**config.mk**
```make
export PLATFORM = asap7
export DESIGN_NAME = xf100_ifetch
export DESIGN_NICKNAME = d
export VERILOG_FILES = /design/src/rtl/xf100_ifetch.sv
export SDC_FILE = /design/constraint.sdc
export NUM_CORES = 1
export LEC_CHECK = 0
export ABC_AREA = 1
export BUFFER_PORTS_ARGS = -buffer_cell BUFx4_ASAP7_75t_R
export CAP_MARGIN = 20
export CORE_MARGIN = 1
export CORE_UTILIZATION = 60
export CORNER = BC
export DETAILED_ROUTE_END_ITERATION = 10
export GPL_TIMING_DRIVEN = 0
export PLACE_DENSITY = 0.82
export SLEW_MARGIN = 20
export SYNTH_ARGS = -nofsm -noshare
export SYNTH_HDL_FRONTEND = slang
export SYNTH_SLANG_ARGS = --single-unit
```
**constraint.sdc**
```tcl
# times in ps, capacitances in fF
create_clock -name clk -period 374 [get_ports clk]
set_input_delay 74.8 -clock clk [delete_from_list [all_inputs] [get_ports clk]]
set_output_delay 74.8 -clock clk [all_outputs]
set_load 0.5 [all_outputs]
```
**src/rtl/xf100_ifetch.sv**
```systemverilog
// Instruction fetch front end: issues word-aligned fetches with at most two
// instructions in flight or buffered, drops stale responses after a redirect.
module xf100_ifetch #(
    parameter logic [31:0] RESET_PC = 32'h0000_0000
) (
    input  logic        clk,
    input  logic        rst_n,
    input  logic        redirect_valid,
    input  logic [31:0] redirect_pc,
    output logic        imem_req_valid,
    input  logic        imem_req_ready,
    output logic [31:0] imem_req_addr,
    input  logic        imem_rsp_valid,
    input  logic [31:0] imem_rsp_instr,
    input  logic        imem_rsp_err,
    output logic        out_valid,
    input  logic        out_ready,
    output logic [31:0] out_instr,
    output logic [31:0] out_pc,
    output logic        out_err
);

    localparam logic [31:0] START_PC = RESET_PC & 32'hFFFF_FFFC;

    logic        started;
    logic [31:0] fetch_pc;
    logic [31:0] rsp_pc;
    logic [1:0]  inflight;
    logic [1:0]  drop;
    logic [1:0]  count;
    logic        rd_ptr;
    logic        wr_ptr;
    logic [31:0] fifo_pc    [2];
    logic [31:0] fifo_instr [2];
    logic        fifo_err   [2];

    logic [31:0] redirect_aligned;
    logic [2:0]  occupancy;
    logic        req_fire;
    logic        rsp_fire;
    logic        keep;
    logic        pop;

    assign redirect_aligned = redirect_pc & 32'hFFFF_FFFC;
    assign occupancy        = {1'b0, inflight} + {1'b0, count};

    // Occupancy uses registered counts only, so the request never depends on
    // same-cycle responses or pops.
    assign imem_req_valid = started & ~redirect_valid & (occupancy < 3'd2);
    assign imem_req_addr  = fetch_pc;

    assign req_fire = imem_req_valid & imem_req_ready;
    assign rsp_fire = imem_rsp_valid & (inflight != 2'd0);
    assign keep     = rsp_fire & (drop == 2'd0) & ~redirect_valid;
    assign pop      = out_valid & out_ready & ~redirect_valid;

    assign out_valid = (count != 2'd0);
    assign out_instr = fifo_instr[rd_ptr];
    assign out_pc    = fifo_pc[rd_ptr];
    assign out_err   = fifo_err[rd_ptr];

    always_ff @(posedge clk or negedge rst_n) begin
        if (!rst_n) begin
            started       <= 1'b0;
            fetch_pc      <= START_PC;
            rsp_pc        <= START_PC;
            inflight      <= 2'd0;
            drop          <= 2'd0;
            count         <= 2'd0;
            rd_ptr        <= 1'b0;
            wr_ptr        <= 1'b0;
            fifo_pc[0]    <= 32'd0;
            fifo_pc[1]    <= 32'd0;
            fifo_instr[0] <= 32'd0;
            fifo_instr[1] <= 32'd0;
            fifo_err[0]   <= 1'b0;
            fifo_err[1]   <= 1'b0;
        end else begin
            started <= 1'b1;
            if (redirect_valid) begin
                // Every response still owed by memory belongs to the old stream.
                fetch_pc <= redirect_aligned;
                rsp_pc   <= redirect_aligned;
                inflight <= inflight - {1'b0, rsp_fire};
                drop     <= inflight - {1'b0, rsp_fire};
                count    <= 2'd0;
                rd_ptr   <= 1'b0;
                wr_ptr   <= 1'b0;
            end else begin
                if (req_fire) begin
                    fetch_pc <= fetch_pc + 32'd4;
                end
                inflight <= inflight + {1'b0, req_fire} - {1'b0, rsp_fire};
                if (rsp_fire && (drop != 2'd0)) begin
                    drop <= drop - 2'd1;
                end
                if (keep) begin
                    fifo_pc[wr_ptr]    <= rsp_pc;
                    fifo_instr[wr_ptr] <= imem_rsp_instr;
                    fifo_err[wr_ptr]   <= imem_rsp_err;
                    wr_ptr             <= ~wr_ptr;
                    rsp_pc             <= rsp_pc + 32'd4;
                end
                if (pop) begin
                    rd_ptr <= ~rd_ptr;
                end
                count <= count + {1'b0, keep} - {1'b0, pop};
            end
        end
    end

endmodule

```
# Yosys cells after proc, flatten, opt, wreduce, memory -nomap -nowiden
# Cells that the tools add are included.
# op_classes
add_sub_neg	9
magnitude_cmp	4
n_mux	28
bitwise_logic	13
n_reduce_logical	11
# op_table
cell	count
$mux W32	11
$bwmux W64	2
$add A32 B3 Y32 const B	2
$demux W32 S1	1
$reduce_bool A2 Y1	7
$and A1 B1 Y1	8
$mux W1	8
$mux W2	4
$sub A2 B1 Y2	3
$add A2 B1 Y2	2
$ge A2 B2 Y1 const B	2
$not A1 Y2	2
$add A2 B2 Y3	1
$lt A3 B2 Y1 const B	1
$not A1 Y1	3
$bwmux W2	1
$logic_and A1 B1 Y1	2
$logic_not A2 Y1	1
$lt A2 B1 Y1 const B	1
$reduce_and A2 Y1	1
$sub A2 B1 Y2 const B	1
$demux W1 S1	1
# word_totals
regBits	203
inputBits	71
output_inout_bits	99
wordCells	79

# Depth between registers and ports, before layout
# Gate-level depths: netlist of the first run.
# depth
depth_word	7
ltp_mapped	9
mapped_depth_nobuf	8

# Worst setup path before layout of the first run
# OpenSTA, ideal clock, no wires.
# synth_timing
kind	input to register
start	in imem_rsp_valid
end	reg fifo_instr[18] in the netlist's numbering
setup_time_ps	14.6
arrival_time_ps	201.3
t_required_ps	359.4
path_slack_ps	158.0
cell_stages	8
n_path_buf	2
path_cell_list	OA21x2 NAND2x2 INVx4 NAND2x2 BUFx6f BUFx6f NAND2x1 OA21x2
# synth_between
elab_chain_len	4
# synth_lines
element	line_no	source
start: declaration	13	input logic imem_rsp_valid,
$and A1 B1 Y1	53	assign rsp_fire = imem_rsp_valid & (inflight != 2'd0);
$and A1 B1 Y1 (2 in a row)	54	assign keep = rsp_fire & (drop == 2'd0) & ~redirect_valid;
$reduce_and A2 Y1 (no source line)	n/a	
end signal: indexed assignment	99	fifo_instr[wr_ptr] <= imem_rsp_instr;
end: declaration	34	logic [31:0] fifo_instr [2];
# No other way between the ends.
# A chain may end at the register's enable or synchronous reset.

# Worst setup path in the final report of the first run
# layout_timing
start	reg rd_ptr
end	out out_pc[4]
# layout_between
elab_chain_len	4
# layout_lines
element	line_no	source
start: declaration	31	logic rd_ptr;
start signal: assignment	105	rd_ptr <= ~rd_ptr;
$not A1 Y2 (implied by the code)	59	assign out_pc = fifo_pc[rd_ptr];
$mux W32 (implied by the code) (3 in a row)	59	
end: declaration	19	output logic [31:0] out_pc,
# No other way between the ends. The select of a mux whose other input is x is not followed.

==> impl_results.md, run 1 <==
* Worst-Margin Slew at 156 ps
* Vias after detailed routing at 12091
* Post-synth ARST share at 100%
* Fmax at 3360 MHz
* Initial cell density of the core at 61.2%
* I/O pins at 170
* Xor/xnor share of the synthesized area at 2.10%
* Worst-Skew Late Latency at 65 ps
* Synth-to-layout area growth at 21.0%
* Core Area at 275 um2
* Gp weighted congestion at 0.595
* PostCTS Resize Cnt at 0
* Antenna fix cells at 0
* Worst vdd ir at 12.7 mV
* Hold WC Path Type: in2async
* Clk sinks at 195
* Yosys reg bits at 195
* Setup Fix Bufs, Post-CTS at 0
* Vias in the first global route at 11171
* Clock period minus worst slack at 298 ps
* Layout cell share with drive strength beyond 1 at 25.3%
* Crit path cell chain: BUFx2, BUFx2, NOR2x1, AO21x1, BUFx4
* R2R Path End: fifo_pc[5]$_DFFE_PN0P_
* Setup TNS at 0 ps
* Arrival @ worst endpoint at 223 ps
* Global Route Usage Sum at 12.8%
* Fin area at 204 um2
* Synth area leaders: DFFASRHQNx1 (44%), NOR2x1 (12%), AO21x1 (8.8%)
* Final Max Tran Viols at 0
* Post-DRT Antenna Nets at 0
* Post-synth top area share at 43.9%
* Cell family with most CP delay: buffers and inverters
* Critical Path RT at 299 ps
* Worst Path Max Fanout at 10
* Vias per Instance at 6.80
* Post-synth top flop: DFFASRHQNx1
* Buffer and inverter count on the worst path at 3
* Worst setup path start: rd_ptr$_DFFE_PN0P_
* Number of max-cap violations at 0
* TritonRoute pass-1 iters at 4
* CP max-delay cell: DFFASRHQNx1
* R2R Path Start: drop[0]$_DFFE_PN0P_
* Longest Clk Path Bufs at 2
* Main combinational cell family by area after synthesis: simple AND/OR/NAND/NOR gates
* Final nets at 1715
* Switching Fraction at 33.3%
* Sequential-to-total area share from yosys stat at 43.9%
* Final setup violation count at 0
* Routed length per instance at 2.03 um
* Flop pwr share at 39.8%
* Die Area at 351 um2
* Logic gate share of total power at 42.2%
* Compound-Gate Fraction of Synth Area at 21.4%
* Estimated wirelength of the detail-placed design at 2850 um
* Unrepaired setup endpoints after global routing: no
* Ys Warns at 1
* Path depth of the worst reg2reg path at 8
* DRC violations left at 0
* Avg Inst Size Synth at 0.133 um2
* Synth cell count leaders: NOR2x1 (233), DFFASRHQNx1 (195), AO21x1 (169), NAND2x1 (150), INVx1 (147)
* Clock slew seen by the registers of the worst setup and hold paths at 15 ps
* CTS tree: built
* Worst Setup End Kind: output pin
* P_sw at 1.21 mW
* IO Port Bufs at 163
* Most common cell on crit path: BUFx2
* CP peak stage delay at 42 ps
* Total power draw at 3.64 mW
* PwrDens at 17900 mW/mm2
* Clock skew at 5.24 ps
* Yosys top cell by area: DFFASRHQNx1
* Mapped Area at 168 um2
* Row count at 61
* Cells after Synth at 1261
* Simple-Gate Fraction of Synth Area at 25.5%
* First-pass GRT wire length at 5730 um
* Detailed Route Iter0 Violations at 242
* Outcome: completed
* Hold WS at 10.1 ps
* Adder-Cell Fraction of Synth Area at 0%
* Critical path class: reg2out
* Post-Place Cells at 1747
* Slew HR at 51.4%
* Root buf cell: BUFx4
* Chip width at 18.7 um
* Clock power share at 18.1%
* Post-DP Area at 198 um2
* Most numerous cell in the Yosys netlist: NOR2x1
* Cts hold-fix bufs at 0
* Final Hold Vio Count at 0
* Crit share post-route at 79.6%
* Largest net degree at the start of global routing at 66
* Pint at 2.43 mW
* CTS buffer count at 17
* Reg2Reg Setup Slack at 134 ps
* Final WL at 3610 um
* Netlist cell types at 30
* Die height at 18.7 um
* CTS HTree Levels at 4
* GRT overflow at 0
* Leakage power at 103 nW
* Critical Path Start Type: flop
* Final cell count without fillers at 1779
==> kinds of logic after synthesis <==
| logic type | after synthesis |
|---|---|
| XOR/XNOR | 22 |
| other | 2 |
| AO/OA/AOI/OAI | 359 |
| AND/OR/NAND/NOR | 467 |
| buffers and inverters | 216 |
| flip-flops | 195 |
==> cell usage in the layout, fill, tap and decap left out, types with 21 or more instances in the layout <==
cell type / netlist / routed
NOR2x1: 233 / 233
OAI21x1: 68 / 68
AOI21x1: 44 / 44
BUFx2: 46 / 48
INVx1: 147 / 147
TIEHIx1: 1 / 196
AND2x2: 41 / 41
AO21x1: 169 / 169
XOR2x2: 21 / 21
DFFASRHQNx1: 195 / 195
BUFx4: 0 / 163
NAND2x1: 150 / 150
OA21x2: 75 / 75
==> per-stage QoR <==
step	setup slack, ps	utilization (%)
floorplan	158	-
global placement	114	71.7
detailed placement	113	72.1
CTS	74.8	74.1
global route	66.0	74.1
finish	76.3	74.1
==> cell type report <==
type / instances / area, um2
Buffer: 63 / 5.04
Clock buffer: 25 / 4.68
Fill cell: 1502 / 71.2
Multi-Input combinational cell: 848 / 82.3
Timing Repair Buffer: 166 / 17.6
Sequential cell: 195 / 73.9
Inverter: 153 / 6.84
Tap cell: 122 / 3.56
Tie cell: 200 / 8.75
Clock inverter: 7 / 0.904
==> registers in the layout, summed over array words and instances (netlist names) <==
register,cells
fifo_err,2
imem_req_addr,30
wr_ptr,1
rd_ptr,1
fifo_pc,60
started,1
count,2
rsp_pc,30
inflight,2
drop,2
fifo_instr,64
==> metal layers <==
metal / vias up / wire [um] / global-route usage (%)
M1: 4537 / - / -
M4: 93 / 426 / 2.80
M7: - / 0 / 0
M3: 838 / 1880 / 27.6
M6: 0 / 0 / 0
M5: 0 / 100 / 2.96
M2: 6623 / 1200 / 29.3
==> power groups by stage <==
stage                     Clock [mW]  Combinational (mW)  Sequential, mW
after global placement             0                1.51            1.46
after detailed placement           0                1.53            1.46
after floorplan                    0                1.07            1.44
after global routing           0.682                1.61            1.46
after CTS                      0.661                1.54            1.45
final                          0.657                1.53            1.45
==> worst max path at each step <==
stage,endpoint,cells past startpoint
2_1_floorplan,fifo_instr[18]$_DFFE_PN0P_,8
3_3_place_gp,fifo_instr[3]$_DFFE_PN0P_,8
3_5_place_dp,fifo_instr[31]$_DFFE_PN0P_,8
4_1_cts,out_pc[5],5
5_1_grt,out_pc[3],5
6_report,out_pc[4],5
==> worst register-to-register path: stages, from the launching register on <==
cell	delay, ps
DFFASRHQNx1	52
NAND2x1	14
NOR2x1	14
NAND2x2	30
INVx4	22
NAND2x2	24
BUFx6f	23
BUFx4f	24
OA21x2	21
Power figures use the tool's default switching activity.
==> run 2, diff against run 1 <==
--- a/config.mk
+++ b/config.mk
@@ -9,11 +9,11 @@
 export BUFFER_PORTS_ARGS = -buffer_cell BUFx4_ASAP7_75t_R
 export CAP_MARGIN = 20
 export CORE_MARGIN = 1
-export CORE_UTILIZATION = 60
+export CORE_UTILIZATION = 59
 export CORNER = BC
 export DETAILED_ROUTE_END_ITERATION = 10
 export GPL_TIMING_DRIVEN = 0
-export PLACE_DENSITY = 0.82
+export PLACE_DENSITY = 0.81
 export SLEW_MARGIN = 20
 export SYNTH_ARGS = -nofsm -noshare
 export SYNTH_HDL_FRONTEND = slang
==> constraint.sdc (replaced) <==
# times in ps, capacitances in fF
create_clock -name clk -period 300 [get_ports clk]
set_input_delay 60 -clock clk [delete_from_list [all_inputs] [get_ports clk]]
set_output_delay 60 -clock clk [all_outputs]
set_load 0.5 [all_outputs]
==> run 2 against run 1 <==
  * Global-route usage is 0.37 points lower
  * Clock skew increased by 0.096 ps
  * Combinational power grew 25%
  * Worst hold slack lost 7.2 ps
  * Wire length decreased by 0.19%
  * Register-to-register slack worse by 69 ps
  * Flip-flop and latch count is the same
  * Sequential share of layout area about the same
  * Utilization shrank 1.9 points
  * Critical path depth is the same
  * Final area barely moved
  * Via count down 1.2%
  * Largest power group unchanged
==> impl_results.md, run 2 (synthesized netlist as in run 1, its figures left out) <==
* Outcome: completed
* Global Route Usage Sum at 12.4% (-0.37 points)
* Final Hold Vio Count at 0 (unchanged)
* Vias after detailed routing at 11942 (-1.2%)
* Longest Clk Path Bufs at 2 (unchanged)
* Worst Setup End Kind: output pin
* P_sw at 1.53 mW (+26%)
* Register area at 73.9 um2 (unchanged)
* CTS HTree Levels at 4 (unchanged)
* I/O pins at 170 (unchanged)
* Number of max-cap violations at 0 (unchanged)
* Core Area at 282 um2 (+2.6%)
* Worst-Skew Late Latency at 66 ps (+2 ps)
* Logic gate share of total power at 42.4% (+0.2 points)
* CTS buffer count at 17 (unchanged)
* Initial cell density of the core at 59.7% (-1.6 points)
* Worst setup path start: rd_ptr$_DFFE_PN0P_
* Path depth of the worst reg2reg path at 8 (unchanged)
* Crit path cell chain: BUFx2, BUFx2, NOR2x1, AO21x1, BUFx4
* Cell family with most CP delay: buffers and inverters
* Most common cell after layout, fill and taps aside: NOR2x1
* Vias per Instance at 6.71 (-1.3%)
* Most common cell on crit path: BUFx2
* Critical Path Start Type: flop
* Final nets at 1714 (-0.058%)
* R2R Path Start: drop[0]$_DFFE_PN0P_
* Switching Fraction at 34.1% (+0.76 points)
* TritonRoute pass-1 iters at 5 (+1)
* IO Port Bufs at 163 (unchanged)
* Largest net degree at the start of global routing at 73 (+11%)
* Number of flip-flops in the largest register at 64 (unchanged)
* Die Area at 357 um2 (+1.5%)
* Slew HR at 52.7% (+1.3 points)
* WP depth at 5 (unchanged)
* Final setup violation count at 0 (unchanged)
* PostCTS Resize Cnt at 0 (unchanged)
* Worst vdd ir at 8.80 mV (-31%)
* Largest register by flop count: fifo_instr
* Pint at 2.97 mW (+22%)
* Arrival @ worst endpoint at 224 ps (about the same)
* Vias in the first global route at 11224 (+0.47%)
* Clk sinks at 195 (unchanged)
* Hold WC Path Type: in2async
* Root buf cell: BUFx4
* Post-DRT Antenna Nets at 0 (unchanged)
* Largest regs: fifo_instr: 64 flops, fifo_pc: 60 flops
* Most frequent cells in the layout: NOR2x1 (233), TIEHIx1 (196), DFFASRHQNx1 (195)
* Clock skew at 5.34 ps (+0.0959 ps)
* Final WL at 3610 um (-0.19%)
* Setup TNS at 0 ps (unchanged)
* Row count at 62 (+1.6%)
* Synth-to-layout area growth at 21.0% (about the same)
* Chip width at 18.9 um (+0.75%)
* DRC violations left at 0 (unchanged)
* Clock period minus worst slack at 284 ps
* Worst Path Max Fanout at 10 (unchanged)
* Flop pwr share at 40.1% (+0.3 points)
* CP max-delay cell: DFFASRHQNx1
* Worst-Margin Slew at 151 ps (-4.29 ps)
* Layout cell share with drive strength beyond 1 at 25.3% (-0.045 points)
* CP peak stage delay at 42 ps (about the same)
* Routed length per instance at 2.03 um (-0.25%)
* GRT overflow at 0 (unchanged)
* Leakage power at 102 nW (-0.59%)
* Estimated wirelength of the detail-placed design at 2810 um (-1.4%)
* Clock power share at 17.5% (-0.6 points)
* First-pass GRT wire length at 5700 um (-0.45%)
* Detailed Route Iter0 Violations at 306 (+26%)
* Critical Path RT at 240 ps (-59 ps)
* Area of the multi-input gates at 82.3 um2 (unchanged)
* Setup Fix Bufs, Post-CTS at 0 (unchanged)
* Cts hold-fix bufs at 0 (unchanged)
* Hold WS at 2.90 ps (-7.25 ps)
* Antenna fix cells at 0 (unchanged)
* PwrDens at 22100 mW/mm2 (+24%)
* Unrepaired setup endpoints after global routing: no
* Gp weighted congestion at 0.587 (-1.3%)
* Clock slew seen by the registers of the worst setup and hold paths at 17 ps (+2 ps)
* Crit share post-route at 94.6%
* Fmax at 3520 MHz
* Buffer and inverter count on the worst path at 3 (unchanged)
* Core Util, Final at 72.2% (-1.9 points)
* Die height at 18.9 um (+0.75%)
* Fillers at 1511 (+0.60%)
* CTS tree: built
* Critical path class: reg2out
* Final Max Tran Viols at 0 (unchanged)
==> run 2: worst paths after layout <==
kind / endpoint / slack [ps]
worst max-delay path: out_pc[5] / 16
worst min-delay path: fifo_instr[38]$_DFFE_PN0P_ / 3
worst max register to register: fifo_pc[9]$_DFFE_PN0P_ / 65
worst min register to register: imem_req_addr[4]$_DFFE_PN0P_ / 44
max in group asynchronous: fifo_instr[28]$_DFFE_PN0P_ / 192
min in group clk: fifo_instr[39]$_DFFE_PN0P_ / 11
==> run 2: stage by stage <==
stage	area, um2	total power, mW	worst slack (ps)	std cells
after floorplan	177	3.13	96.7	1459
after global placement	197	3.71	57.6	1746
after detailed placement	198	3.73	56.9	1748
after CTS	204	4.51	16.3	1780
after global routing	204	4.64	9.45	1780
final	204	4.50	16.1	1780
==> run 2: worst reg2reg max path: cells and delay by family (launching register included) <==
kind                   cells  stage delay [ps]
AOI/OAI and AO/OA          1               19
buffers and inverters      3               67
DFF                        1               52
and+or+nand+nor            4               82
==> run 2: routing by layer <==
metal	GRT usage [%]	wire (um)
M2	28.8	1230
M3	26.7	1870
M4	2.93	432
M5	2.21	67
M6	0	0
M7	0	0
==> run 2: final cells by class <==
cell class | instances | share of cell area [%]
sequential | 195 | 36.3
tie | 200 | 4.30
clock buffer | 19 | 1.85
buffer | 63 | 2.48
timing repair buffer | 165 | 8.49
tap | 124 | 1.78
clock inverter | 13 | 0.981
inverter | 153 | 3.36
multi-input combinational | 848 | 40.4
==> run 2: power by group through the flow <==
stage	Clock [mW]	Combinational, mW	Sequential, mW
2_1_floorplan	0	1.33	1.79
3_3_place_gp	0	1.88	1.82
3_5_place_dp	0	1.91	1.83
4_1_cts	0.791	1.91	1.80
5_1_grt	0.817	2.00	1.83
6_report	0.786	1.91	1.80
